===== src/rtl/harvard_pkg.sv =====
// rtl/harvard_pkg.sv - shared types and instruction field layout for the Harvard sequencer
//
// Purpose: sequencer state encoding, 22-bit instruction word field positions
//          and the default HALT opcode. Imported by the sequencer and its tests.
// Ports:   none (package).
package harvard_pkg;

   typedef enum logic [2:0] {
      ST_IDLE    = 3'd0,
      ST_FETCH   = 3'd1,
      ST_DECODE  = 3'd2,
      ST_OPERAND = 3'd3,
      ST_EXECUTE = 3'd4,
      ST_HALT    = 3'd5
   } seq_state_t;

   // Instruction word: {opcode[21:17], mode[16], operand[15:0]}
   localparam int INSTR_WIDTH   = 22;
   localparam int OPCODE_WIDTH  = 5;
   localparam int OPCODE_LSB    = 17;
   localparam int MODE_BIT      = 16;
   localparam int OPERAND_WIDTH = 16;
   localparam int OPERAND_LSB   = 0;

   localparam logic [OPCODE_WIDTH-1:0] DEFAULT_HALT_OPCODE = 5'b11111;

endpackage


===== src/rtl/program_counter.sv =====
// rtl/program_counter.sv - program counter with branch load, wrapping increment and hold
//
// Purpose: holds the ROM address of the current instruction.
// Ports:
//   clk        in   clock, rising edge
//   reset      in   synchronous active-high reset, clears the count
//   load       in   replace the count with target (takes priority over increment)
//   increment  in   advance by one, wrapping modulo 2^WIDTH
//   target     in   WIDTH  load value
//   value      out  WIDTH  current program counter
module program_counter #(
   parameter int WIDTH = 8
) (
   input  logic             clk,
   input  logic             reset,
   input  logic             load,
   input  logic             increment,
   input  logic [WIDTH-1:0] target,
   output logic [WIDTH-1:0] value
);

   always_ff @(posedge clk) begin
      if (reset) begin
         value <= '0;
      end else if (load) begin
         value <= target;
      end else if (increment) begin
         // Natural overflow of the WIDTH-bit add gives the max -> 0 wrap.
         value <= value + 1'b1;
      end
   end

endmodule


===== src/rtl/instruction_sequencer.sv =====
// rtl/instruction_sequencer.sv - fetch/decode/operand/execute controller for the Harvard machine
//
// Purpose: walks each instruction through FETCH, DECODE, optional OPERAND
//          (data-memory read) and EXECUTE, owns the PC and stops on HALT.
//          Every output comes from a register; no input reaches an output
//          combinationally.
// Ports:
//   ClockInput             in   clock, rising edge
//   ResetInput             in   synchronous active-high reset
//   RunInput               in   1 = run, 0 = pause at the next instruction boundary
//   InstructionInput       in   22  ROM data, valid the cycle after the address
//   DataReadyInput         in   data-memory read complete (OPERAND only)
//   BranchTakenInput       in   redirect request (EXECUTE only)
//   BranchTargetInput      in   PC_WIDTH  redirect address
//   ProgramAddressOutput   out  PC_WIDTH  ROM address (= PC)
//   FetchEnableOutput      out  ROM read enable
//   OpecodeOutput          out  5   instruction register opcode
//   AddressingModeOutput   out  instruction register mode bit
//   OperandOutput          out  16  instruction register operand
//   DecodeStrobeOutput     out  one-cycle decoder latch pulse
//   DataReadRequestOutput  out  data-memory read request
//   DataAddressOutput      out  16  data-memory address (= operand)
//   ExecuteStrobeOutput    out  one-cycle execute enable
//   HaltedOutput           out  stopped on HALT
//   StateOutput            out  3   current state encoding
module instruction_sequencer
   import harvard_pkg::*;
#(
   parameter int                      PC_WIDTH    = 8,
   parameter logic [OPCODE_WIDTH-1:0] HALT_OPCODE = DEFAULT_HALT_OPCODE
) (
   input  logic                     ClockInput,
   input  logic                     ResetInput,
   input  logic                     RunInput,
   input  logic [INSTR_WIDTH-1:0]   InstructionInput,
   input  logic                     DataReadyInput,
   input  logic                     BranchTakenInput,
   input  logic [PC_WIDTH-1:0]      BranchTargetInput,
   output logic [PC_WIDTH-1:0]      ProgramAddressOutput,
   output logic                     FetchEnableOutput,
   output logic [OPCODE_WIDTH-1:0]  OpecodeOutput,
   output logic                     AddressingModeOutput,
   output logic [OPERAND_WIDTH-1:0] OperandOutput,
   output logic                     DecodeStrobeOutput,
   output logic                     DataReadRequestOutput,
   output logic [OPERAND_WIDTH-1:0] DataAddressOutput,
   output logic                     ExecuteStrobeOutput,
   output logic                     HaltedOutput,
   output logic [2:0]               StateOutput
);

   seq_state_t             state;
   seq_state_t             next_state;
   logic [INSTR_WIDTH-1:0] ir;
   logic                   pc_load;
   logic                   pc_increment;

   logic [OPCODE_WIDTH-1:0] incoming_opcode;
   logic                    incoming_mode;

   assign incoming_opcode = InstructionInput[OPCODE_LSB +: OPCODE_WIDTH];
   assign incoming_mode   = InstructionInput[MODE_BIT];

   always_comb begin
      next_state = state;
      case (state)
         ST_IDLE:    next_state = RunInput ? ST_FETCH : ST_IDLE;
         ST_FETCH:   next_state = ST_DECODE;
         ST_DECODE: begin
            // Routed from the word arriving now, not from the IR it is about to fill.
            if (incoming_opcode == HALT_OPCODE) begin
               next_state = ST_HALT;
            end else if (incoming_mode) begin
               next_state = ST_OPERAND;
            end else begin
               next_state = ST_EXECUTE;
            end
         end
         ST_OPERAND: next_state = DataReadyInput ? ST_EXECUTE : ST_OPERAND;
         ST_EXECUTE: next_state = RunInput ? ST_FETCH : ST_IDLE;
         ST_HALT:    next_state = ST_HALT;
         default:    next_state = ST_IDLE;
      endcase
   end

   // Outputs are registered from next_state so each is high exactly while the
   // FSM sits in its owning state.
   always_ff @(posedge ClockInput) begin
      if (ResetInput) begin
         state                 <= ST_IDLE;
         ir                    <= '0;
         FetchEnableOutput     <= 1'b0;
         DecodeStrobeOutput    <= 1'b0;
         DataReadRequestOutput <= 1'b0;
         ExecuteStrobeOutput   <= 1'b0;
         HaltedOutput          <= 1'b0;
      end else begin
         state <= next_state;
         if (state == ST_DECODE) begin
            ir <= InstructionInput;
         end
         FetchEnableOutput     <= (next_state == ST_FETCH);
         // Pulse in the first cycle after DECODE; a HALT word is never decoded.
         DecodeStrobeOutput    <= (state == ST_DECODE) && (next_state != ST_HALT);
         DataReadRequestOutput <= (next_state == ST_OPERAND);
         ExecuteStrobeOutput   <= (next_state == ST_EXECUTE);
         HaltedOutput          <= (next_state == ST_HALT);
      end
   end

   assign pc_load      = (state == ST_EXECUTE) &&  BranchTakenInput;
   assign pc_increment = (state == ST_EXECUTE) && !BranchTakenInput;

   program_counter #(
      .WIDTH (PC_WIDTH)
   ) u_program_counter (
      .clk       (ClockInput),
      .reset     (ResetInput),
      .load      (pc_load),
      .increment (pc_increment),
      .target    (BranchTargetInput),
      .value     (ProgramAddressOutput)
   );

   assign OpecodeOutput        = ir[OPCODE_LSB +: OPCODE_WIDTH];
   assign AddressingModeOutput = ir[MODE_BIT];
   assign OperandOutput        = ir[OPERAND_LSB +: OPERAND_WIDTH];
   assign DataAddressOutput    = ir[OPERAND_LSB +: OPERAND_WIDTH];
   assign StateOutput          = state;

endmodule


===== config.mk =====
export PLATFORM = asap7
export DESIGN_NAME = instruction_sequencer
export DESIGN_NICKNAME = d
export VERILOG_FILES = /design/src/rtl/harvard_pkg.sv /design/src/rtl/program_counter.sv /design/src/rtl/instruction_sequencer.sv
export SDC_FILE = /design/constraint.sdc
export NUM_CORES = 1
export LEC_CHECK = 0
export BUFFER_PORTS_ARGS = -buffer_cell BUFx2_ASAP7_75t_R
export CORE_MARGIN = 0.5
export CORE_UTILIZATION = 49
export CORNER = TC
export DETAILED_ROUTE_END_ITERATION = 12
export GPL_ROUTABILITY_DRIVEN = 1
export HOLD_SLACK_MARGIN = 15.0
export PLACE_DENSITY = 0.81
export SLEW_MARGIN = 20
export SYNTH_ARGS = -nofsm -noshare
export SYNTH_HDL_FRONTEND = slang
export SYNTH_HIERARCHICAL = 1
export SYNTH_MINIMUM_KEEP_SIZE = 0
export SYNTH_SLANG_ARGS = --single-unit

===== constraint.sdc =====
# times in ps, capacitances in fF
create_clock -name ClockInput -period 285 [get_ports ClockInput]
set_input_delay 14.25 -clock ClockInput [delete_from_list [all_inputs] [get_ports ClockInput]]
set_output_delay 14.25 -clock ClockInput [all_outputs]
set_load 0.5 [all_outputs]

After elaboration in Yosys (flattened, before gate mapping)
Index checks and enable logic that the tools add are counted.

Add/subtract/negate cells: 1. Equality and inequality tests: 11. Multiplexer cells: 7. Reduce and logical (&&, ||, !) cells: 7.

Operators by type and width (count): 8-bit 2-to-1 mux (2); 3-bit one-hot mux with 5 select lines (1); 3-bit equality test (second input constant) (4); 3-bit by 2-bit equality test with 1-bit output (second input constant) (3); 3-bit 2-to-1 mux (3); 8-bit by 1-bit adder with 8-bit output (second input constant) (1); 3-bit by 1-bit equality test with 1-bit output (second input constant) (2); 5-bit equality test (second input constant) (1); 1-bit logical AND (3); 3-bit logical NOT (1); 3-bit inequality test (second input constant) (1); 2-bit nonzero test (1); 2-bit OR reduction (1); 1-bit logical NOT (1); 1-bit 2-to-1 mux (1).

Register bits after elaboration: 38. Input bits: 35. Output and inout bits: 54. Logic and storage cells: 34.

Depth between registers and ports, before layout
Gate-level depths: netlist of the first run.

Depth after elaboration: 5. Depth in mapped cells: 6. Gate-level depth less buffers: 6.

By module
Netlist of the first run, hierarchy kept.

Modules (own cells, without submodules): instruction_sequencer (times used 1, cells each 161, area each 20.004 µm², sequential area each 8.748 µm²); program_counter (times used 1, cells each 60, area each 7.071 µm², sequential area each 2.333 µm²).

Least setup slack after synthesis of the first run
Ideal clock, no wire load.

Path type: reg-to-reg. Start: register state[2] (netlist: StateOutput[2]). End: register u_program_counter.value[4]. Arrival time: 251.3 ps. Required time: 278.2 ps. Slack: 26.9 ps. Stages on the path, launching flop included: 7. Buffers on the path: 0. Path through: DFFHQNx1 > INVx2 > AND4x2 > INVx1 > OR2x2 > OR4x1 > OA211x2.

Longest elaborated chain between the ends: 3. Elaborated cells between the ends (all ways): 5. Classes of those cells: eq/ne: 1; mux: 1; reduce/logical: 3.

Ends and longest elaborated chain: start: declaration (line instruction_sequencer.sv:52) `seq_state_t state;`; start signal: assignment (line instruction_sequencer.sv:98) `state <= next_state;`; 3-bit equality test (line instruction_sequencer.sv:112) `assign pc_increment = (state == ST_EXECUTE) && !BranchTakenInput;`; 1-bit logical AND (line instruction_sequencer.sv:112); net pc_increment (line instruction_sequencer.sv:56) `logic pc_increment;`; 2-bit nonzero test (no line); end signal: assignment (line program_counter.sv:26) `value <= target;`; end signal: assignment (line program_counter.sv:29) `value <= value + 1'b1;`; end: declaration (line program_counter.sv:19) `output logic [WIDTH-1:0] value`.

The timed path passes the listed nets, and every way through them passes these cells. A chain may end at the register's enable or synchronous reset.

Worst setup path in the final report of the first run
Start: register state[0] (netlist: StateOutput[0]). End: register u_program_counter.value[3].

Same word-level chain as after synthesis.

==> results of run 1 <==
## state kept, by name, summed over array words and instances, names as in the netlist
name and count:
StateOutput 3, ExecuteStrobeOutput 1, u_program_counter/value 8, HaltedOutput 1
ir 22, FetchEnableOutput 1, DataReadRequestOutput 1, DecodeStrobeOutput 1
## per-layer routing
metal	routed length [um]	vias to the layer above
M6	0	0
M7	0	-
M5	40	2
M2	189	1123
M3	265	158
M1	-	947
M4	46	64
## worst max path at each step
| stage | start | end | slack (ps) | cells after the start |
|---|---|---|---|---|
| after global placement | StateOutput[0] | u_program_counter/value[4] | 25 | 5 |
| after global routing | StateOutput[0] | u_program_counter/value[3] | 6 | 6 |
| after floorplan | StateOutput[2] | u_program_counter/value[4] | 27 | 6 |
| final | StateOutput[0] | u_program_counter/value[3] | 14 | 6 |
| after CTS | StateOutput[0] | u_program_counter/value[3] | 17 | 6 |
| after detailed placement | StateOutput[0] | u_program_counter/value[4] | 19 | 5 |
## where the power goes
| group | switching, mW | internal (mW) | total [mW] | leakage, nW |
|---|---|---|---|---|
| clock | 0.0578 | 0.0232 | 0.0810 | 0.622 |
| combinational | 0.0297 | 0.0436 | 0.0733 | 29.7 |
| sequential | 0.00402 | 0.171 | 0.175 | 8.41 |
## area by class of cell
class | count | area (sq um)
repair buffers | 144 | 10.6
clock inverters | 3 | 0.248
flip-flops and latches | 38 | 11.1
multi-input cells | 112 | 11.7
clock buffers | 5 | 0.365
inverters | 46 | 2.14
fillers | 284 | 15.8
well taps | 54 | 1.57
## Yosys cell counts (2+ instances only)
cell type / number / area share
AOI21x1: 2 / 0.0086
OR3x1: 8 / 0.026
BUFx6f: 2 / 0.011
INVx2: 2 / 0.0043
NOR2x1: 5 / 0.016
AND2x2: 8 / 0.026
INVx1: 43 / 0.069
XNOR2x2: 3 / 0.018
AND3x1: 5 / 0.016
OA211x2: 23 / 0.099
AO32x1: 2 / 0.0086
OA21x2: 4 / 0.015
BUFx2: 21 / 0.057
OR3x2: 2 / 0.0075
AO21x1: 5 / 0.016
OR2x2: 24 / 0.078
DFFHQNx1: 38 / 0.41
AND4x2: 2 / 0.0086
NAND2x1: 7 / 0.023
## through the flow
stage / setup slack [ps] / utilization
after floorplan: 26.9 / -
after global placement: 25.0 / 0.624
after detailed placement: 19.5 / 0.624
after CTS: 16.6 / 0.705
after global routing: 5.67 / 0.705
final: 14.4 / 0.705
## logic make-up after synthesis
kind of cell	share of synthesized area
buf+inv	0.159
flops	0.409
simple gates	0.233
compound gates	0.181
xor+xnor	0.0178
## critical path, delay by kind of cell, from the launching register on
family	cells	cell delay (ps)
buffers and inverters	2	42
AO/OA/AOI/OAI	1	18
AND/OR/NAND/NOR	2	87
flip-flops	1	85
XOR/XNOR	1	31
## what timing repair did
action	CTS	global route
setup endpoints to repair	0	0
hold buffers	51	0
hold endpoints to repair	37	0
==> flow_metrics.py, run 1 <==
metrics = {
    "die": {
        "die_x_um": 8.43,
        "core_sq_um": 53.5,
        "ioPinCount": 89,
        "initial_core_util": 0.506,
        "die_area_sq_um": 71.1,
        "die_h_um": 8.43,
        "rows": 27,
    },
    "logic_synthesis": {
        "syn_area_sq_um": 27.1,
        "yosysWarnings": 33,
        "synthCells": 221,
        "synth_fp_nets": 256,
        "ys_ff_latch": 38,
        "yosysSeqAreaShare": 0.409,
        "postSynth.asyncResetShare": 0,
        "synth_cell_types": 34,
        "synth.avg_cell_area_sq_um": 0.123,
        "synth-main-ff-cell": "DFFHQNx1",
    },
    "route": {
        "via_count": 2294,
        "detail-route-antenna-nets": 0,
        "drt_iter0_markers": 35,
        "drc_errors": 0,
        "vias_per_cell": 5.71,
        "wire_per_inst_um": 1.35,
        "drt_pre_antenna_iters": 6,
        "wl_um": 542,
    },
    "cts": {
        "clock-sinks": 38,
        "cts_resized": 0,
        "cts_made_buffers": 5,
        "clock_latency_ps": 54,
        "clk_pin_slew_ps": 39,
        "cts_buffer_depth": 2,
        "cts_tree": "built",
        "root_buffer": "BUFx2",
        "postCtsSetupRepairBufs": 0,
        "h-tree-depth": 2,
    },
    "global_routing": {
        "grt_use_m3": 0.206,
        "grt_util_m2": 0.196,
        "grt_pass1_vias": 2164,
        "grt_max_degree": 27,
        "gr-usage-m4": 0.0307,
        "grt_overflow": 0,
        "grt_pass1_wl_um": 864,
        "busiest_layer": "M3",
        "track_usage": 0.0977,
    },
    "place": {
        "portBuffers": 88,
        "dpl_cell_area_sq_um": 33.4,
        "place_congestion": 0.505,
        "dp_cells": 343,
        "hpwl_um": 374,
    },
    "timing": {
        "tightestPinTransition_ps": 147,
        "period_minus_slack_ps": 271,
        "hold_viol_final": 0,
        "setup_violations": 0,
        "period_share": 0.949,
        "slew_headroom": 0.542,
        "max_freq_mhz": 3700,
        "whs_ps": 17.0,
        "skew_ps": 4.31,
        "tns_ps": 0,
        "rsz0062_at_grt": "no",
        "slew_violations": 0,
    },
    "setup_path": {
        "crit_path_max_incr_delay_ps": 85,
        "reg2reg_slack_ps": 14,
        "worstPathCellList": "AND4x2, INVx1, OR2x2, XNOR2x2, AO21x1, BUFx2",
        "crit_type": "flop to flop",
        "start_kind": "flop",
        "rr_worst_depth": 6,
        "reg2reg_from": "StateOutput[0]",
        "endpoint_kind": "flop",
        "critical_path.max_fanout": 7,
        "slowest_stage": "DFFHQNx1",
        "rr_endpoint": "u_program_counter/value[3]",
        "required_ps": 332,
        "worst-endpoint-arrival_ps": 318,
    },
    "layout": {
        "layout_common_cells": "BUFx2 (144), INVx1 (43), DFFHQNx1 (38), OR2x2 (24), OA211x2 (23)",
        "fin_area_sq_um": 37.7,
        "final_nets": 382,
        "final_common_cell": "BUFx2",
        "drive_above_1_share": 0.644,
        "synthToLayoutAreaGrowth_pct": 39.3,
        "insertedDiodeCount": 0,
        "fin_cells": 402,
    },
    "flow_run": {
        "maxCapViolCount": 0,
    },
    "run_status": {
        "status": "completed",
    },
    "min_path": {
        "hp-start": "ResetInput",
        "min_path_cells": 4,
        "hold_class": "primary input to flop",
        "min_to": "DecodeStrobeOutput",
    },
    "pwr": {
        "power_per_cell_area_nw_per_um2": 8740,
        "power_uw": 330,
        "vdd_drop_max_mv": 2.60,
        "p_leak_nw": 38.7,
    },
}
Note: power is estimated with default switching activity, not from simulation.
==> inputs of run 2 (changes only) <==
--- a/config.mk
+++ b/config.mk
@@ -7,12 +7,13 @@
 export LEC_CHECK = 0
 export BUFFER_PORTS_ARGS = -buffer_cell BUFx2_ASAP7_75t_R
 export CORE_MARGIN = 0.5
-export CORE_UTILIZATION = 49
+export CORE_UTILIZATION = 51
 export CORNER = TC
+export CTS_BUF_LIST = BUFx4_ASAP7_75t_R
 export DETAILED_ROUTE_END_ITERATION = 12
 export GPL_ROUTABILITY_DRIVEN = 1
 export HOLD_SLACK_MARGIN = 15.0
-export PLACE_DENSITY = 0.81
+export PLACE_DENSITY = 0.84
 export SLEW_MARGIN = 20
 export SYNTH_ARGS = -nofsm -noshare
 export SYNTH_HDL_FRONTEND = slang
==> flow_metrics.py, run 2 (synthesis results as in run 1) <==
metrics = {
    "timing": {
        "period_minus_slack_ps": 264,
        "period_share": 0.925,
        "skew_ps": 3.44,
        "tightestPinTransition_ps": 145,
        "max_freq_mhz": 3790,
        "whs_ps": 16.4,
        "rsz0062_at_grt": "no",
        "slew_violations": 0,
        "slew_headroom": 0.548,
        "tns_ps": 0,
        "setup_violations": 0,
        "hold_viol_final": 0,
    },
    "route": {
        "wire_per_inst_um": 1.39,
        "vias_per_cell": 5.86,
        "detail-route-antenna-nets": 0,
        "drt_iter0_markers": 21,
        "wl_m2_um": 187,
        "drt_pre_antenna_iters": 3,
        "via_count": 2327,
        "wl_m4_um": 43,
        "dr_wl_m3_um": 273,
        "drc_errors": 0,
        "top_layer": "M5",
        "wl_um": 552,
    },
    "layout": {
        "largest_register_ffs": 22,
        "final_nets": 379,
        "largest-register": "ir",
        "synthToLayoutAreaGrowth_pct": 38.7,
        "drive_above_1_share": 0.641,
        "final_common_cell": "BUFx2",
        "layout_common_cells": "BUFx2 (136), INVx1 (43), DFFHQNx1 (38), OR2x2 (24), OA211x2 (23)",
        "insertedDiodeCount": 0,
        "fill_cells": 272,
    },
    "setup_path": {
        "startpoint": "StateOutput[0]",
        "crit_path_end": "u_program_counter/value[4]",
        "required_ps": 337,
        "worstPathCellList": "AND4x2, INVx1, OR2x2, OR4x1, OA211x2",
        "critical_path.max_fanout": 6,
        "slowest_stage": "DFFHQNx1",
        "reg2reg_from": "StateOutput[0]",
        "worst-endpoint-arrival_ps": 316,
        "endpoint_kind": "flop",
        "crit_buf_inv": 1,
        "cp.depth": 5,
        "rr_worst_depth": 5,
        "cp_top_family": "simple AND/OR/NAND/NOR gates",
        "reg2reg_slack_ps": 21,
        "crit_path_max_incr_delay_ps": 76,
        "crit_type": "flop to flop",
        "rr_endpoint": "u_program_counter/value[4]",
        "start_kind": "flop",
    },
    "global_routing": {
        "grt_overflow": 0,
        "track_usage": 0.102,
        "grt_pass1_vias": 2295,
        "grt_pass1_wl_um": 892,
        "grt_max_degree": 27,
    },
    "place": {
        "hpwl_um": 394,
        "portBuffers": 88,
        "place_congestion": 0.499,
    },
    "die": {
        "die_x_um": 8.29,
        "ioPinCount": 89,
        "die_h_um": 8.29,
        "die_area_sq_um": 68.7,
        "core_sq_um": 50.8,
        "initial_core_util": 0.533,
        "rows": 26,
    },
    "cts": {
        "h-tree-depth": 2,
        "postCtsSetupRepairBufs": 0,
        "clock_latency_ps": 55,
        "cts_tree": "built",
        "cts_made_buffers": 5,
        "hold_buffers": 48,
        "root_buffer": "BUFx4",
        "clock-sinks": 38,
        "cts_resized": 0,
        "cts_buffer_depth": 2,
        "clk_pin_slew_ps": 21,
    },
    "flow_run": {
        "maxCapViolCount": 0,
    },
    "pwr": {
        "p_leak_nw": 38.6,
        "vdd_drop_max_mv": 2.27,
        "power_uw": 340,
        "power_per_cell_area_nw_per_um2": 9040,
    },
    "run_status": {
        "status": "completed",
    },
    "min_path": {
        "hold_class": "primary input to flop",
        "min_path_cells": 3,
    },
}
## run 2: worst min-delay path, cell delays in order
cell and delay, ps:
BUFx2 14, OA21x2 19, OA211x2 22
## run 2: routing by layer
| layer | global-route usage | up-vias |
|---|---|---|
| M1 | - | 941 |
| M2 | 0.197 | 1178 |
| M3 | 0.217 | 142 |
| M4 | 0.0306 | 66 |
| M5 | 0.0499 | 0 |
| M6 | 0 | 0 |
| M7 | 0 | - |
## run 2: layout make-up
class | instances | area, sq um | area share
Multi-Input combinational cell | 112 | 11.7 | 0.311
Clock buffer | 6 | 0.612 | 0.0163
Tap cell | 52 | 1.52 | 0.0404
Timing Repair Buffer | 141 | 10.4 | 0.277
Inverter | 46 | 2.14 | 0.0571
Sequential cell | 38 | 11.1 | 0.295
Clock inverter | 2 | 0.117 | 0.00311
## run 2: how the worst min path moves through the flow
stage | from | to | slack [ps]
global route | BranchTargetInput[4] | u_program_counter/value[4] | 15
floorplan | ResetInput | u_program_counter/value[1] | 9
detailed placement | BranchTargetInput[1] | u_program_counter/value[1] | 40
global placement | BranchTargetInput[1] | u_program_counter/value[1] | 39
finish | BranchTargetInput[4] | u_program_counter/value[4] | 16
CTS | BranchTargetInput[4] | u_program_counter/value[4] | 16
## run 2: power breakdown
group	internal, mW	switching (mW)	total, mW
sequential	0.172	0.00383	0.176
combinational	0.0431	0.0298	0.0729
clock	0.0397	0.0513	0.0910
## run 2: per-stage QoR
step	instance area [sq um]	cells	setup slack, ps	util
5_1_grt	37.6	397	16.5	0.739
4_1_cts	37.6	397	22.1	0.739
2_1_floorplan	27.1	221	26.9	-
6_report	37.6	397	21.4	0.739
3_3_place_gp	33.3	341	29.2	0.656
3_5_place_dp	33.3	341	24.3	0.656
